File: src/rtl/cam_search_pipe.sv
`default_nettype none
// ============================================================================
// Module      : cam_search_pipe
// Description : Masked-key CAM with auto/directed writes, pop-on-hit and a
//               single-entry back-pressurable result register.
// Revision    : 1.0
// ============================================================================
module cam_search_pipe #(
    parameter int CAM_DW = 32,
    parameter int CAM_KW = 8,
    parameter int CAM_AW = 4
) (
    input  logic              clk,
    input  logic              rst_n,
    input  logic              flush,
    input  logic              wr_valid,
    output logic              wr_ready,
    input  logic              wr_auto,
    input  logic [CAM_AW-1:0] wr_addr,
    input  logic [CAM_DW-1:0] wr_data,
    output logic [CAM_AW-1:0] wr_addr_o,
    input  logic              srch_valid,
    output logic              srch_ready,
    input  logic [CAM_KW-1:0] srch_key,
    input  logic [CAM_KW-1:0] srch_mask,
    input  logic              srch_pop,
    output logic              rslt_valid,
    input  logic              rslt_ready,
    output logic              rslt_hit,
    output logic              rslt_multi,
    output logic [CAM_AW-1:0] rslt_addr,
    output logic [CAM_DW-1:0] rslt_data,
    output logic [CAM_AW:0]   count,
    output logic              full,
    output logic              empty
);

    localparam int c_DEPTH = 1 << CAM_AW;

    logic [CAM_DW-1:0]  r_mem [c_DEPTH];
    logic [c_DEPTH-1:0] r_valid;
    logic [CAM_AW:0]    r_count;
    logic               r_rslt_valid;
    logic               r_rslt_hit;
    logic               r_rslt_multi;
    logic [CAM_AW-1:0]  r_rslt_addr;
    logic [CAM_DW-1:0]  r_rslt_data;

    logic [c_DEPTH-1:0] w_match;
    logic [CAM_AW-1:0]  w_hit_idx;
    logic [CAM_AW-1:0]  w_free_idx;
    logic               w_hit;
    logic               w_multi;
    logic               w_full;
    logic [CAM_AW-1:0]  w_wr_idx;
    logic               w_wr_fire;
    logic               w_srch_fire;
    logic               w_pop;
    logic               w_cnt_inc;
    logic               w_cnt_dec;
    logic [c_DEPTH-1:0] w_wr_onehot;
    logic [c_DEPTH-1:0] w_pop_onehot;

    genvar gi;
    generate
        for (gi = 0; gi < c_DEPTH; gi++) begin : g_match
            assign w_match[gi] = r_valid[gi] &
                ~|((r_mem[gi][CAM_DW-1 -: CAM_KW] ^ srch_key) & srch_mask);
        end
    endgenerate

    // Descending scan so the lowest index is the last (winning) assignment.
    always_comb begin
        w_hit_idx  = '0;
        w_free_idx = '0;
        for (int i = c_DEPTH - 1; i >= 0; i--) begin
            if (w_match[i]) begin
                w_hit_idx = CAM_AW'(i);
            end
            if (!r_valid[i]) begin
                w_free_idx = CAM_AW'(i);
            end
        end
    end

    assign w_hit   = |w_match;
    assign w_multi = |(w_match & (w_match - c_DEPTH'(1)));
    assign w_full  = (r_count == (CAM_AW + 1)'(c_DEPTH));

    assign wr_ready   = ~flush & (~wr_auto | ~w_full);
    assign srch_ready = ~flush & (~r_rslt_valid | rslt_ready);

    assign w_wr_idx    = wr_auto ? w_free_idx : wr_addr;
    assign w_wr_fire   = wr_valid & wr_ready;
    assign w_srch_fire = srch_valid & srch_ready;
    assign w_pop       = w_srch_fire & srch_pop & w_hit;

    assign w_wr_onehot  = w_wr_fire ? (c_DEPTH'(1) << w_wr_idx) : '0;
    assign w_pop_onehot = w_pop ? (c_DEPTH'(1) << w_hit_idx) : '0;

    // A pop that is overwritten in the same cycle leaves the entry valid.
    assign w_cnt_inc = w_wr_fire & ~r_valid[w_wr_idx];
    assign w_cnt_dec = w_pop & ~(w_wr_fire & (w_wr_idx == w_hit_idx));

    always_ff @(posedge clk or negedge rst_n) begin
        if (!rst_n) begin
            r_valid <= '0;
            r_count <= '0;
        end else if (flush) begin
            r_valid <= '0;
            r_count <= '0;
        end else begin
            r_valid <= (r_valid & ~w_pop_onehot) | w_wr_onehot;
            if (w_cnt_inc && !w_cnt_dec) begin
                r_count <= r_count + 1'b1;
            end else if (!w_cnt_inc && w_cnt_dec) begin
                r_count <= r_count - 1'b1;
            end
        end
    end

    always_ff @(posedge clk) begin
        if (w_wr_fire) begin
            r_mem[w_wr_idx] <= wr_data;
        end
    end

    always_ff @(posedge clk or negedge rst_n) begin
        if (!rst_n) begin
            r_rslt_valid <= 1'b0;
            r_rslt_hit   <= 1'b0;
            r_rslt_multi <= 1'b0;
            r_rslt_addr  <= '0;
            r_rslt_data  <= '0;
        end else if (flush) begin
            r_rslt_valid <= 1'b0;
            r_rslt_hit   <= 1'b0;
            r_rslt_multi <= 1'b0;
            r_rslt_addr  <= '0;
            r_rslt_data  <= '0;
        end else if (w_srch_fire) begin
            r_rslt_valid <= 1'b1;
            r_rslt_hit   <= w_hit;
            r_rslt_multi <= w_multi;
            r_rslt_addr  <= w_hit_idx;
            r_rslt_data  <= w_hit ? r_mem[w_hit_idx] : '0;
        end else if (rslt_ready) begin
            r_rslt_valid <= 1'b0;
        end
    end

    assign wr_addr_o  = w_wr_idx;
    assign rslt_valid = r_rslt_valid;
    assign rslt_hit   = r_rslt_hit;
    assign rslt_multi = r_rslt_multi;
    assign rslt_addr  = r_rslt_addr;
    assign rslt_data  = r_rslt_data;
    assign count      = r_count;
    assign full       = w_full;
    assign empty      = (r_count == '0);

endmodule
`default_nettype wire

File: config.mk
export PLATFORM = ihp-sg13g2
export DESIGN_NAME = cam_search_pipe
export DESIGN_NICKNAME = d
export VERILOG_FILES = /design/src/rtl/cam_search_pipe.sv
export SDC_FILE = /design/constraint.sdc
export NUM_CORES = 1
export LEC_CHECK = 0
export BUFFER_PORTS_ARGS = -buffer_cell sg13g2_buf_4
export CAP_MARGIN = 5
export CELL_PAD_IN_SITES_DETAIL_PLACEMENT = 2
export CELL_PAD_IN_SITES_GLOBAL_PLACEMENT = 2
export CORE_AREA = 24 24 375 378
export DETAILED_ROUTE_END_ITERATION = 7
export DIE_AREA = 0 0 399 402
export PLACE_DENSITY = 0.81
export SKIP_LAST_GASP = 1
export SYNTH_ARGS = -nofsm -noshare
export SYNTH_HDL_FRONTEND = slang
export SYNTH_SLANG_ARGS = --single-unit
File: constraint.sdc
create_clock -name clk -period 3 [get_ports clk]
set_input_delay 0.45 -clock clk [delete_from_list [all_inputs] [get_ports clk]]
set_output_delay 0.45 -clock clk [all_outputs]
set_load 0.01 [all_outputs]
== After elaboration in Yosys (flattened, before gate mapping) ==
Memory sizes are Yosys's and may differ from the RTL's.
Cells that the tools add are included.
Word-level totals
  memory bits (writable): 512
  word-level logic and storage cells: 182
  flip-flop bits (word level): 60
  bits of input ports: 60
  memories kept: 1
  output and inout bits: 52
Memories
  r_mem: words 16, width 32, read ports 17, clocked after Yosys merged registers in 0, wr ports 1, line 40  | logic [CAM_DW-1:0] r_mem [c_DEPTH];
Cells by class
  eq/ne operators: 2
  muxes and demuxes: 55
  shifts and indexed selects: 2
  reduce and logical (&&, ||, !) cells: 42
  order comparisons: 1
  add/sub/neg operators: 3
  bitwise logic cells: 69
Operators by type and width (number)
  $mux W4: 35
  $and A8 B8 Y8: 16
  $reduce_or A8 Y1: 16
  $xor A8 B8 Y8: 16
  $mux W32: 3
  $mux W16: 3
  $and A16 B16 Y16: 2
  $reduce_or A16 Y1: 2
  $shl A1 B4 Y16 const A: 2
  $and A1 B1 Y1: 25
  $logic_not A1 Y1: 18
  $not A16 Y16: 1
  $or A16 B16 Y16: 1
  $sub A16 B1 Y16 const B: 1
  $mux W5: 3
  $mux W1: 10
  $not A1 Y1: 6
  $reduce_bool A3 Y1: 2
  $add A5 B1 Y5 const B: 1
  $eq A5 B5 Y1 const B: 1
  $logic_not A5 Y1: 1
  $lt A4 B5 Y1 const B: 1
  $sub A5 B1 Y5 const B: 1
  $bmux W1 S4: 1
  other kinds (4): 6

== Longest topological paths before layout ==
Gate-level depths: netlist of the first run.
  depth after elaboration: 29
  gate-level depth with buffers: 19
  depth with buffers taken out: 11

== Worst setup path after synthesis of the first run ==
Ideal clock, no wire load.
  path type: input to register
  from: input port srch_key[6]
  to: register r_rslt_data[24] (netlist: rslt_data[24])
  cell stages on the path: 17
  data arrival time: 2209 ps
  setup slack: 662 ps
  cells stage by stage: buf_4 -> buf_8 -> xor2_1 -> a22oi_1 -> and4_1 -> and2_1 -> buf_1 -> and2_1 -> nor3_1 -> a221oi_1 -> buf_8 -> buf_16 -> buf_8 -> mux2_1 -> a22oi_1 -> nand4_1 -> o21ai_1
On the way
  word-level cells in the longest chain between the ends: 25
RTL lines
  from (decl): line 24  | input logic [CAM_KW-1:0] srch_key,
  $xor A8 B8 Y8: line 68  | ~|((r_mem[gi][CAM_DW-1 -: CAM_KW] ^ srch_key) & srch_mask);
  $and A8 B8 Y8: line 68
  $reduce_or A8 Y1: line 68
  $logic_not A1 Y1: line 68
  $and A1 B1 Y1: line 67  | assign w_match[gi] = r_valid[gi] &
  $mux W4 (16 in series): line 77  | if (w_match[i]) begin
  $mem_v2 Z16 W32
  $mux W32 (*): line 146  | r_rslt_data <= w_hit ? r_mem[w_hit_idx] : '0;
  $mux W32 (*): line 141  | end else if (w_srch_fire) begin
  $mux W32 (*): line 135  | end else if (flush) begin
  to (signal assigned): line 146
  to (decl): line 47  | logic [CAM_DW-1:0] r_rslt_data;
Every way passes the cells marked *; elsewhere a longest branch is shown, timed or not. The select of a mux whose other input is x is not followed.
A chain may end at the register's enable or synchronous reset.

== Final worst setup path of the first run ==
  from: input port srch_key[6]
  to: register r_rslt_data[15] (netlist: rslt_data[15])
Same word-level chain as after synthesis.

==> flow_summary.yaml, run 1 <==
outcome:
  status: "finished with violations"
  violations: "max-fanout violations"
route:
  routed_wirelength_um: 146000
  topRoutingLayerUsed: "Metal5"
  drt-wirelength-per-cell_um: 41.6
  drtIter0Drc: 1234
  drc_errors: 0
  metal2_length_um: 77600
  wl_metal3_um: 62600
  vias: 22501
  firstDrtPassIters: 5
  metal4_length_um: 5310
  avgViaCountPerCell: 6.43
  ant_nets: 0
timing:
  drv_slew: 0
  period_needed_ns: 2.87
  rsz0062_at_grt: "false"
  drv_fanout: 1
  whs_ns: 0.285
  hold_viol: 0
  max_freq_mhz: 348
  setup_viol: 0
  fin_crit_sh_pct: 95.7
  slew_headroom_pct: 75.9
  worst_pin_slew_ns: 0.605
  finClkSkew_ns: 0.0190
  tns_ns: 0
power:
  powerDensity_nw_per_um2: 337
  ir_drop_mv: 19.4
  p_total_w: 0.0219
  p_leak_nw: 4040
critical_path:
  required_ns: 3.21
  arrival_ns: 3.08
  cp-end-kind: "register"
  r2r_cells: 14
  path_max_fanout: 7
  r2r_start: "r_mem[5][30]"
  startpoint_type: "primary input"
  cp_slowest_cell: "xor2_1"
  startpoint: "srch_key[6]"
  worst_path_largest_cell_delay_ns: 0.27
  crit_type: "primary input to register"
  crit_chain: "buf_4 > buf_1 > xor2_1 > a22oi_1 > and4_1 > a22oi_1 > buf_1 > nand2_1 > nor2_2 > nand2_1 > buf_2 > buf_2 > nor2_1 > or4_1 > o21ai_1"
yosys:
  ys_seq_area_share_pct: 50.9
  ys.flop_type: "dfrbpq_1"
  synth_cell_types: 37
  yosysWarnings: 1
  yosys.area.top_type_share_pct: 50.9
  postSynthCellCount: 2719
  yosysTopAreaCell: "dfrbpq_1"
  ys_ff_latch: 572
  ys_top_cells_by_area: "dfrbpq_1, mux2_1, xor2_1"
  syn_avg_cell_area_um2: 20.2
  syn_area_um2: 55000
die:
  die_h_um: 402
  start_util_pct: 44.6
  io_pins: 112
  die_width_um: 399
  core_region_area_um2: 123000
  rows: 93
  dieArea_um2: 160000
  nWellTaps: 0
cells_and_area:
  multi_input_area_um2: 23200
  syn2layout_area_growth_pct: 18.1
  antenna_cells: 0
  final_common_cell: "mux2_1"
  nFillCells: 7144
  seqCellArea_um2: 28000
  instances_no_fill: 3498
  final_util_pct: 52.7
  drive_above_1_share_pct: 9.78
  layout.nets: 3551
  layout_common_cells: "mux2_1, dfrbpq_1, tiehi"
clock_tree:
  cts_tree: "done"
  cts_resized: 0
  numCtsBuffers: 89
  post-cts-setup-buffer-count: 0
  clkLatencyLatePin_ns: 0.35
  path_clk_slew_ns: 0.03
  cts_hold_buffers: 0
  h-tree-depth: 4
  cts_root_buf: "buf_16"
  cts_num_sinks: 572
  clockBufferDepth: 3
grt:
  antenna_found_initial: 0
  grt_use_total_pct: 11.7
  gr-total-overflow: 0
  grt_pass1_vias: 24262
  grt_pass1_wl_um: 211000
  grt_max_degree: 17
place:
  gp_congestion: 0.516
  placedCellCount: 3400
  hpwl_um: 111000
  io_buffers: 111
hold_path:
  min_path_cells: 3
  hp-start: "srch_valid"
  worstHoldPathType: "primary input to register"
job:
  drv_cap: 0
[routing by layer]
metal,global-route usage [%],vias up
Metal1,-,10864
Metal2,29.5,11045
Metal3,18.1,583
Metal4,0.288,9
Metal5,0,-
[metrics by stage]
step | cell area, µm² | setup slack, ns
final | 65000 | 0.130
after CTS | 65000 | 0.267
after detailed placement | 60600 | -0.120
after floorplan | 58700 | 0.662
after global routing | 65000 | 0.0803
after global placement | 60600 | -0.0588
[logic make-up (layout without fill, tap and decap cells)]
kind of cell	Yosys count	after routing	share of synthesized area, %
AO/OA/AOI/OAI	330	330	6.21
XOR/XNOR	132	132	3.48
buffers and inverters	425	693	6.96
flip-flops	572	572	50.9
multiplexers	685	685	22.9
other	1	512	0.0132
AND/OR/NAND/NOR	574	574	9.46
[cell type report]
type                            instances  share of cell area (%)
Clock buffer                           97                    6.77
Clock inverter                          1                  0.0167
Inverter                              120                    1.00
Multi-Input combinational cell       1721                    35.6
Sequential cell                       572                    43.1
Tie cell                              512                    5.72
Timing Repair Buffer                  475                    7.73
[critical path, delay by kind of cell]
kind                   cells  cell delay (ns)
AND/OR/NAND/NOR            6             1.03
buffers and inverters      5             0.92
AO/OA/AOI/OAI              3             0.40
XOR/XNOR                   1             0.27
[report_power, final]
part / internal (W) / switching [W] / total (W)
registers: 0.0120 / 0.000547 / 0.0125
logic: 0.00120 / 0.00102 / 0.00222
clock network: 0.00470 / 0.00245 / 0.00715
[registers in the layout, indices dropped and copies added, names as in the netlist]
register and count:
r_mem 512, rslt_data 32, r_valid 16, count 5
rslt_addr 4, rslt_hit 1, rslt_multi 1, rslt_valid 1
[final timing paths]
path / endpoint / slack (ns)
max: rslt_data[15] / 0.13
min in group asynchronous: rslt_addr[0] / 0.32
min: rslt_valid / 0.28
max reg2reg: rslt_data[9] / 0.29
max in group asynchronous: rslt_data[24] / 1.89
min reg2reg: rslt_addr[3] / 0.28
[Yosys cell counts (70+ instances only)]
library cell / instances
a21oi_1: 70
a22oi_1: 72
and2_1: 71
buf_1: 174
buf_2: 70
dfrbpq_1: 572
inv_1: 120
mux2_1: 675
nand2_1: 128
nor2_1: 114
o21ai_1: 122
xor2_1: 128
(Power assumes the default switching activity.)
==> run 2: changes to the inputs <==
--- a/config.mk
+++ b/config.mk
@@ -9,10 +9,11 @@
 export CAP_MARGIN = 5
 export CELL_PAD_IN_SITES_DETAIL_PLACEMENT = 2
 export CELL_PAD_IN_SITES_GLOBAL_PLACEMENT = 2
-export CORE_AREA = 24 24 375 378
+export CORE_AREA = 24 24 371 374
+export CTS_BUF_LIST = sg13g2_buf_4 sg13g2_buf_8
 export DETAILED_ROUTE_END_ITERATION = 7
-export DIE_AREA = 0 0 399 402
-export PLACE_DENSITY = 0.81
+export DIE_AREA = 0 0 395 398
+export PLACE_DENSITY = 0.83
 export SKIP_LAST_GASP = 1
 export SYNTH_ARGS = -nofsm -noshare
 export SYNTH_HDL_FRONTEND = slang
==> flow_summary.yaml, run 2 (synthesized netlist as in run 1, its figures left out) <==
power:
  powerDensity_nw_per_um2: 305
  p_leak_nw: 3850
  ir_drop_mv: 7.41
cells_and_area:
  final_common_cell: "mux2_1"
  design_area_um2: 62700
  largest_reg_flops: 512
  regMostFlops: "r_mem"
  syn2layout_area_growth_pct: 13.9
  layout_common_cells: "mux2_1, dfrbpq_1, tiehi"
  drive_above_1_share_pct: 10.0
  layout.nets: 3537
  nFillCells: 7029
  antenna_cells: 0
critical_path:
  crit_type: "primary input to register"
  arrival_ns: 3.00
  startpoint_type: "primary input"
  cp_slowest_cell: "a221oi_1"
  critPathBufInv: 6
  required_ns: 3.25
  path_max_fanout: 8
  path_common_cell: "a221oi_1"
  r2r_start: "r_mem[5][27]"
  r2r_cells: 15
  cpLargestDelayFamily: "compound AO/OA/AOI/OAI gates"
  r2r_end: "rslt_data[13]"
  worst_path_largest_cell_delay_ns: 0.25
  crit_chain: "buf_4 > buf_1 > xor2_1 > a22oi_1 > and4_1 > nand2_2 > a221oi_1 > a221oi_1 > a221oi_1 > buf_8 > buf_8 > buf_4 > buf_1 > a21oi_1 > a22oi_1 > nand4_1 > o21ai_1"
  regToRegSetupSlack_ns: 0.29
  cp-end-kind: "register"
clock_tree:
  cts_root_buf: "buf_8"
  h-tree-depth: 4
  cts_hold_buffers: 0
  path_clk_slew_ns: 0.03
  cts_num_sinks: 572
  numCtsBuffers: 90
  clkLatencyLatePin_ns: 0.39
  cts_tree: "done"
  cts_resized: 0
  post-cts-setup-buffer-count: 0
  clockBufferDepth: 3
route:
  drt-wirelength-per-cell_um: 40.5
  routed_wirelength_um: 141000
  ant_nets: 0
  firstDrtPassIters: 4
  drc_errors: 0
  vias: 22074
  avgViaCountPerCell: 6.33
  drtIter0Drc: 1211
die:
  core_region_area_um2: 119000
  io_pins: 112
  start_util_pct: 46.2
  die_h_um: 398
  nWellTaps: 0
  die_width_um: 395
  dieArea_um2: 157000
  rows: 91
hold_path:
  hp-start: "wr_data[1]"
  min_path_cells: 3
  worstHoldPathType: "primary input to register"
  whs_endpoint: "r_mem[2][1]"
place:
  io_buffers: 111
  hpwl_um: 110000
  gp_congestion: 0.480
  place_area_um2: 60300
  dp_slack_ns: -0.0643
timing:
  drv_fanout: 1
  worst_pin_slew_ns: 0.614
  setup_viol: 0
  fin_crit_sh_pct: 91.7
  max_freq_mhz: 363
  drv_slew: 0
  hold_viol: 0
  worst_slack_ns: 0.248
  rsz0062_at_grt: "false"
  tns_ns: 0
  slew_headroom_pct: 75.5
  finClkSkew_ns: 0.0139
  period_needed_ns: 2.75
job:
  drv_cap: 0
outcome:
  status: "finished with violations"
  violations: "max-fanout violations"
grt:
  gr-total-overflow: 0
  grt_max_degree: 17
  antenna_found_initial: 0
  grt_use_total_pct: 11.5
  grt_pass1_wl_um: 204000
  grt_pass1_vias: 23917
-- run 2: cell types whose count changed in the layout (fill, tap and decap cells not counted), sizes merged --
cell / before / now
inv: 121 / 126
buf: 572 / 557
-- run 2: routing by layer --
metal | wire (µm) | up-vias | GRT usage [%]
Metal5 | 0 | - | 0
Metal4 | 3640 | 0 | 0.283
Metal3 | 62100 | 447 | 18.4
Metal2 | 75500 | 10781 | 28.1
Metal1 | - | 10846 | -
-- run 2: worst max path at each step --
stage,startpoint,to,slack (ns),depth (start not counted)
floorplan,srch_key[6],rslt_data[24],0.66,17
CTS,r_mem[5][27],rslt_data[13],0.34,15
detailed placement,srch_key[0],rslt_data[20],-0.06,16
global placement,srch_key[6],rslt_data[8],0.04,13
finish,srch_key[2],rslt_data[13],0.25,17
global route,r_mem[5][27],rslt_data[20],0.16,15
-- run 2: tightest hold or removal path, cell delays in order --
cell and delay, ns:
buf_4 0.06, nand2_1 0.04, o21ai_1 0.04
-- run 2: layout make-up --
type	instances	area, µm²	area share (%)
clock inverters	6	47.2	0.0753
inverters	120	653	1.04
repair buffers	460	4770	7.61
flip-flops and latches	572	28000	44.7
multi-input cells	1721	23200	37.0
tie cells	512	3720	5.93
clock buffers	97	2290	3.65
-- run 2: power breakdown --
group	switching, W	total, W	internal, W
clock network	0.00204	0.00443	0.00239
registers	0.000543	0.0125	0.0119
logic	0.000999	0.00220	0.00120
total	0.00358	0.0191	0.0155
-- run 2: per-stage QoR --
stage | power [W] | std cells | util (%) | hold WS [ns]
finish | 0.0191 | 3488 | 52.6 | 0.236
floorplan | 0.0140 | 3230 | - | 0.279
global placement | 0.0146 | 3385 | 50.6 | 0.283
CTS | 0.0191 | 3488 | 52.6 | 0.176
detailed placement | 0.0147 | 3385 | 50.6 | 0.289
global route | 0.0197 | 3488 | 52.6 | 0.157
==> run 3: changes to the inputs <==
--- a/config.mk
+++ b/config.mk
@@ -9,11 +9,11 @@
 export CAP_MARGIN = 5
 export CELL_PAD_IN_SITES_DETAIL_PLACEMENT = 2
 export CELL_PAD_IN_SITES_GLOBAL_PLACEMENT = 2
-export CORE_AREA = 24 24 371 374
+export CORE_AREA = 24 24 361 364
 export CTS_BUF_LIST = sg13g2_buf_4 sg13g2_buf_8
 export DETAILED_ROUTE_END_ITERATION = 7
-export DIE_AREA = 0 0 395 398
-export PLACE_DENSITY = 0.83
+export DIE_AREA = 0 0 385 388
+export PLACE_DENSITY = 0.87
 export SKIP_LAST_GASP = 1
 export SYNTH_ARGS = -nofsm -noshare
 export SYNTH_HDL_FRONTEND = slang
==> constraint.sdc (replaced) <==
create_clock -name clk -period 3.2 [get_ports clk]
set_input_delay 0.48 -clock clk [delete_from_list [all_inputs] [get_ports clk]]
set_output_delay 0.48 -clock clk [all_outputs]
set_load 0.01 [all_outputs]
==> flow_summary.yaml, run 3 (synthesized netlist as in run 1, its figures left out) <==
die:
  io_pins: 112
  core_region_area_um2: 113000
  nWellTaps: 0
  dieArea_um2: 149000
  die_h_um: 388
  rows: 89
  start_util_pct: 48.5
  die_width_um: 385
hold_path:
  worstHoldPathType: "primary input to register"
  min_path_cells: 3
cells_and_area:
  instances_no_fill: 3474
  drive_above_1_share_pct: 9.27
  final_common_cell: "mux2_1"
  layout_common_cells: "mux2_1, dfrbpq_1, tiehi"
  syn2layout_area_growth_pct: 13.4
  largest_reg_flops: 512
  layout.nets: 3524
  nFillCells: 6571
  regMostFlops: "r_mem"
place:
  gp_congestion: 0.537
  io_buffers: 111
  hpwl_um: 110000
  placedCellCount: 3373
clock_tree:
  clockBufferDepth: 3
  cts_tree: "done"
  cts_num_sinks: 572
  cts_hold_buffers: 0
  post-cts-setup-buffer-count: 0
  h-tree-depth: 4
  cts_root_buf: "buf_8"
  clkLatencyLatePin_ns: 0.39
  path_clk_slew_ns: 0.04
  numCtsBuffers: 89
  cts_resized: 0
critical_path:
  r2r_cells: 13
  r2r_end: "rslt_data[18]"
  critPathBufInv: 5
  path_common_cell: "buf_1"
  startpoint: "srch_key[0]"
  worst_path_largest_cell_delay_ns: 0.29
  arrival_ns: 3.37
  required_ns: 3.44
  cp_slowest_cell: "buf_1"
  critPathCapture: "rslt_data[18]"
  crit_chain: "buf_4 > buf_1 > xor2_1 > a22oi_1 > and4_1 > and2_1 > o21ai_1 > a221oi_1 > buf_1 > buf_1 > buf_1 > nor3_1 > a21o_1 > a22oi_1 > nand4_1 > o21ai_1"
  crit_type: "primary input to register"
  cp-end-kind: "register"
  crit_cells: 16
  cpLargestDelayFamily: "buffers and inverters"
  r2r_start: "r_mem[5][24]"
  path_max_fanout: 8
  startpoint_type: "primary input"
  regToRegSetupSlack_ns: 0.27
grt:
  antenna_found_initial: 0
  use_metal3_pct: 19.0
  grt_util_metal2_pct: 32.7
  grt_use_total_pct: 12.7
  grt_pass1_wl_um: 212000
  grt_busiest_layer: "Metal2"
  grt_pass1_vias: 24154
  grt_max_degree: 17
  gr-usage-metal4_pct: 0.405
  gr-total-overflow: 0
power:
  p_leak_nw: 3500
  switchingPower_w: 0.00340
  powerDensity_nw_per_um2: 288
  seq_power_share_pct: 65.3
  ir_drop_mv: 4.72
  power.internal_w: 0.0145
  p_comb_share_pct: 11.6
  p_clk_share_pct: 23.0
  switching_share_pct: 18.9
outcome:
  violations: "max-fanout violations"
  status: "finished with violations"
route:
  drc_errors: 0
  avgViaCountPerCell: 6.50
  firstDrtPassIters: 5
  drtIter0Drc: 1229
  routed_wirelength_um: 146000
  drt-wirelength-per-cell_um: 42.1
  ant_nets: 0
  vias: 22570
job:
  drv_cap: 0
timing:
  worst_pin_slew_ns: 0.779
  hold_viol: 0
  drv_fanout: 1
  max_freq_mhz: 320
  whs_ns: 0.263
  rsz0062_at_grt: "false"
  fin_crit_sh_pct: 97.7
  finClkSkew_ns: 0.0190
  drv_slew: 0
  setup_viol: 0
  period_needed_ns: 3.13
  slew_headroom_pct: 68.9
-- run 3: per-stage QoR --
step / setup slack (ns) / total power [W] / instance area, µm² / util, % / TNS (ns)
global route: 0.0155 / 0.0184 / 62400 / 55.0 / 0
detailed placement: -0.263 / 0.0138 / 60100 / 53.0 / -1.15
global placement: -0.116 / 0.0136 / 60100 / 53.0 / -0.365
CTS: 0.195 / 0.0179 / 62400 / 55.0 / 0
finish: 0.0722 / 0.0179 / 62400 / 55.0 / 0
floorplan: 0.832 / 0.0131 / 58700 / - / 0
-- run 3: layout make-up --
cell class	instances	area (µm²)	area share [%]
clock inverters	3	18.1	0.0291
multi-input cells	1721	23200	37.1
repair buffers	448	4510	7.22
flip-flops and latches	572	28000	44.9
diodes	1	5.44	0.00873
tie cells	512	3720	5.96
clock buffers	97	2290	3.67
inverters	120	653	1.05
-- run 3: tightest hold or removal path: cells and delay by family --
family	cells	cell delay (ns)
buffers and inverters	1	0.06
AO/OA/AOI/OAI	1	0.04
AND/OR/NAND/NOR	1	0.03
-- run 3: worst min path at each step --
stage / startpoint / endpoint / slack, ns
after floorplan: r_mem[10][9] / r_mem[10][9] / 0.28
after global placement: rslt_data[29] / rslt_data[29] / 0.28
after CTS: flush / rslt_valid / 0.20
after detailed placement: rslt_data[24] / rslt_data[24] / 0.29
final: srch_valid / rslt_valid / 0.26
after global routing: flush / rslt_valid / 0.18
-- run 3: per-layer routing --
metal | share of wire (%) | wire length (µm)
Metal2 | 55 | 80400
Metal3 | 42 | 61000
Metal4 | 3.4 | 4960
Metal5 | 0.031 | 46
-- run 3: power by group through the flow --
stage	sequential, W	clock (W)	combinational (W)
6_report	0.0117	0.00413	0.00209
3_5_place_dp	0.0118	0	0.00200
2_1_floorplan	0.0116	0	0.00155
5_1_grt	0.0118	0.00440	0.00226
3_3_place_gp	0.0117	0	0.00190
4_1_cts	0.0117	0.00412	0.00205
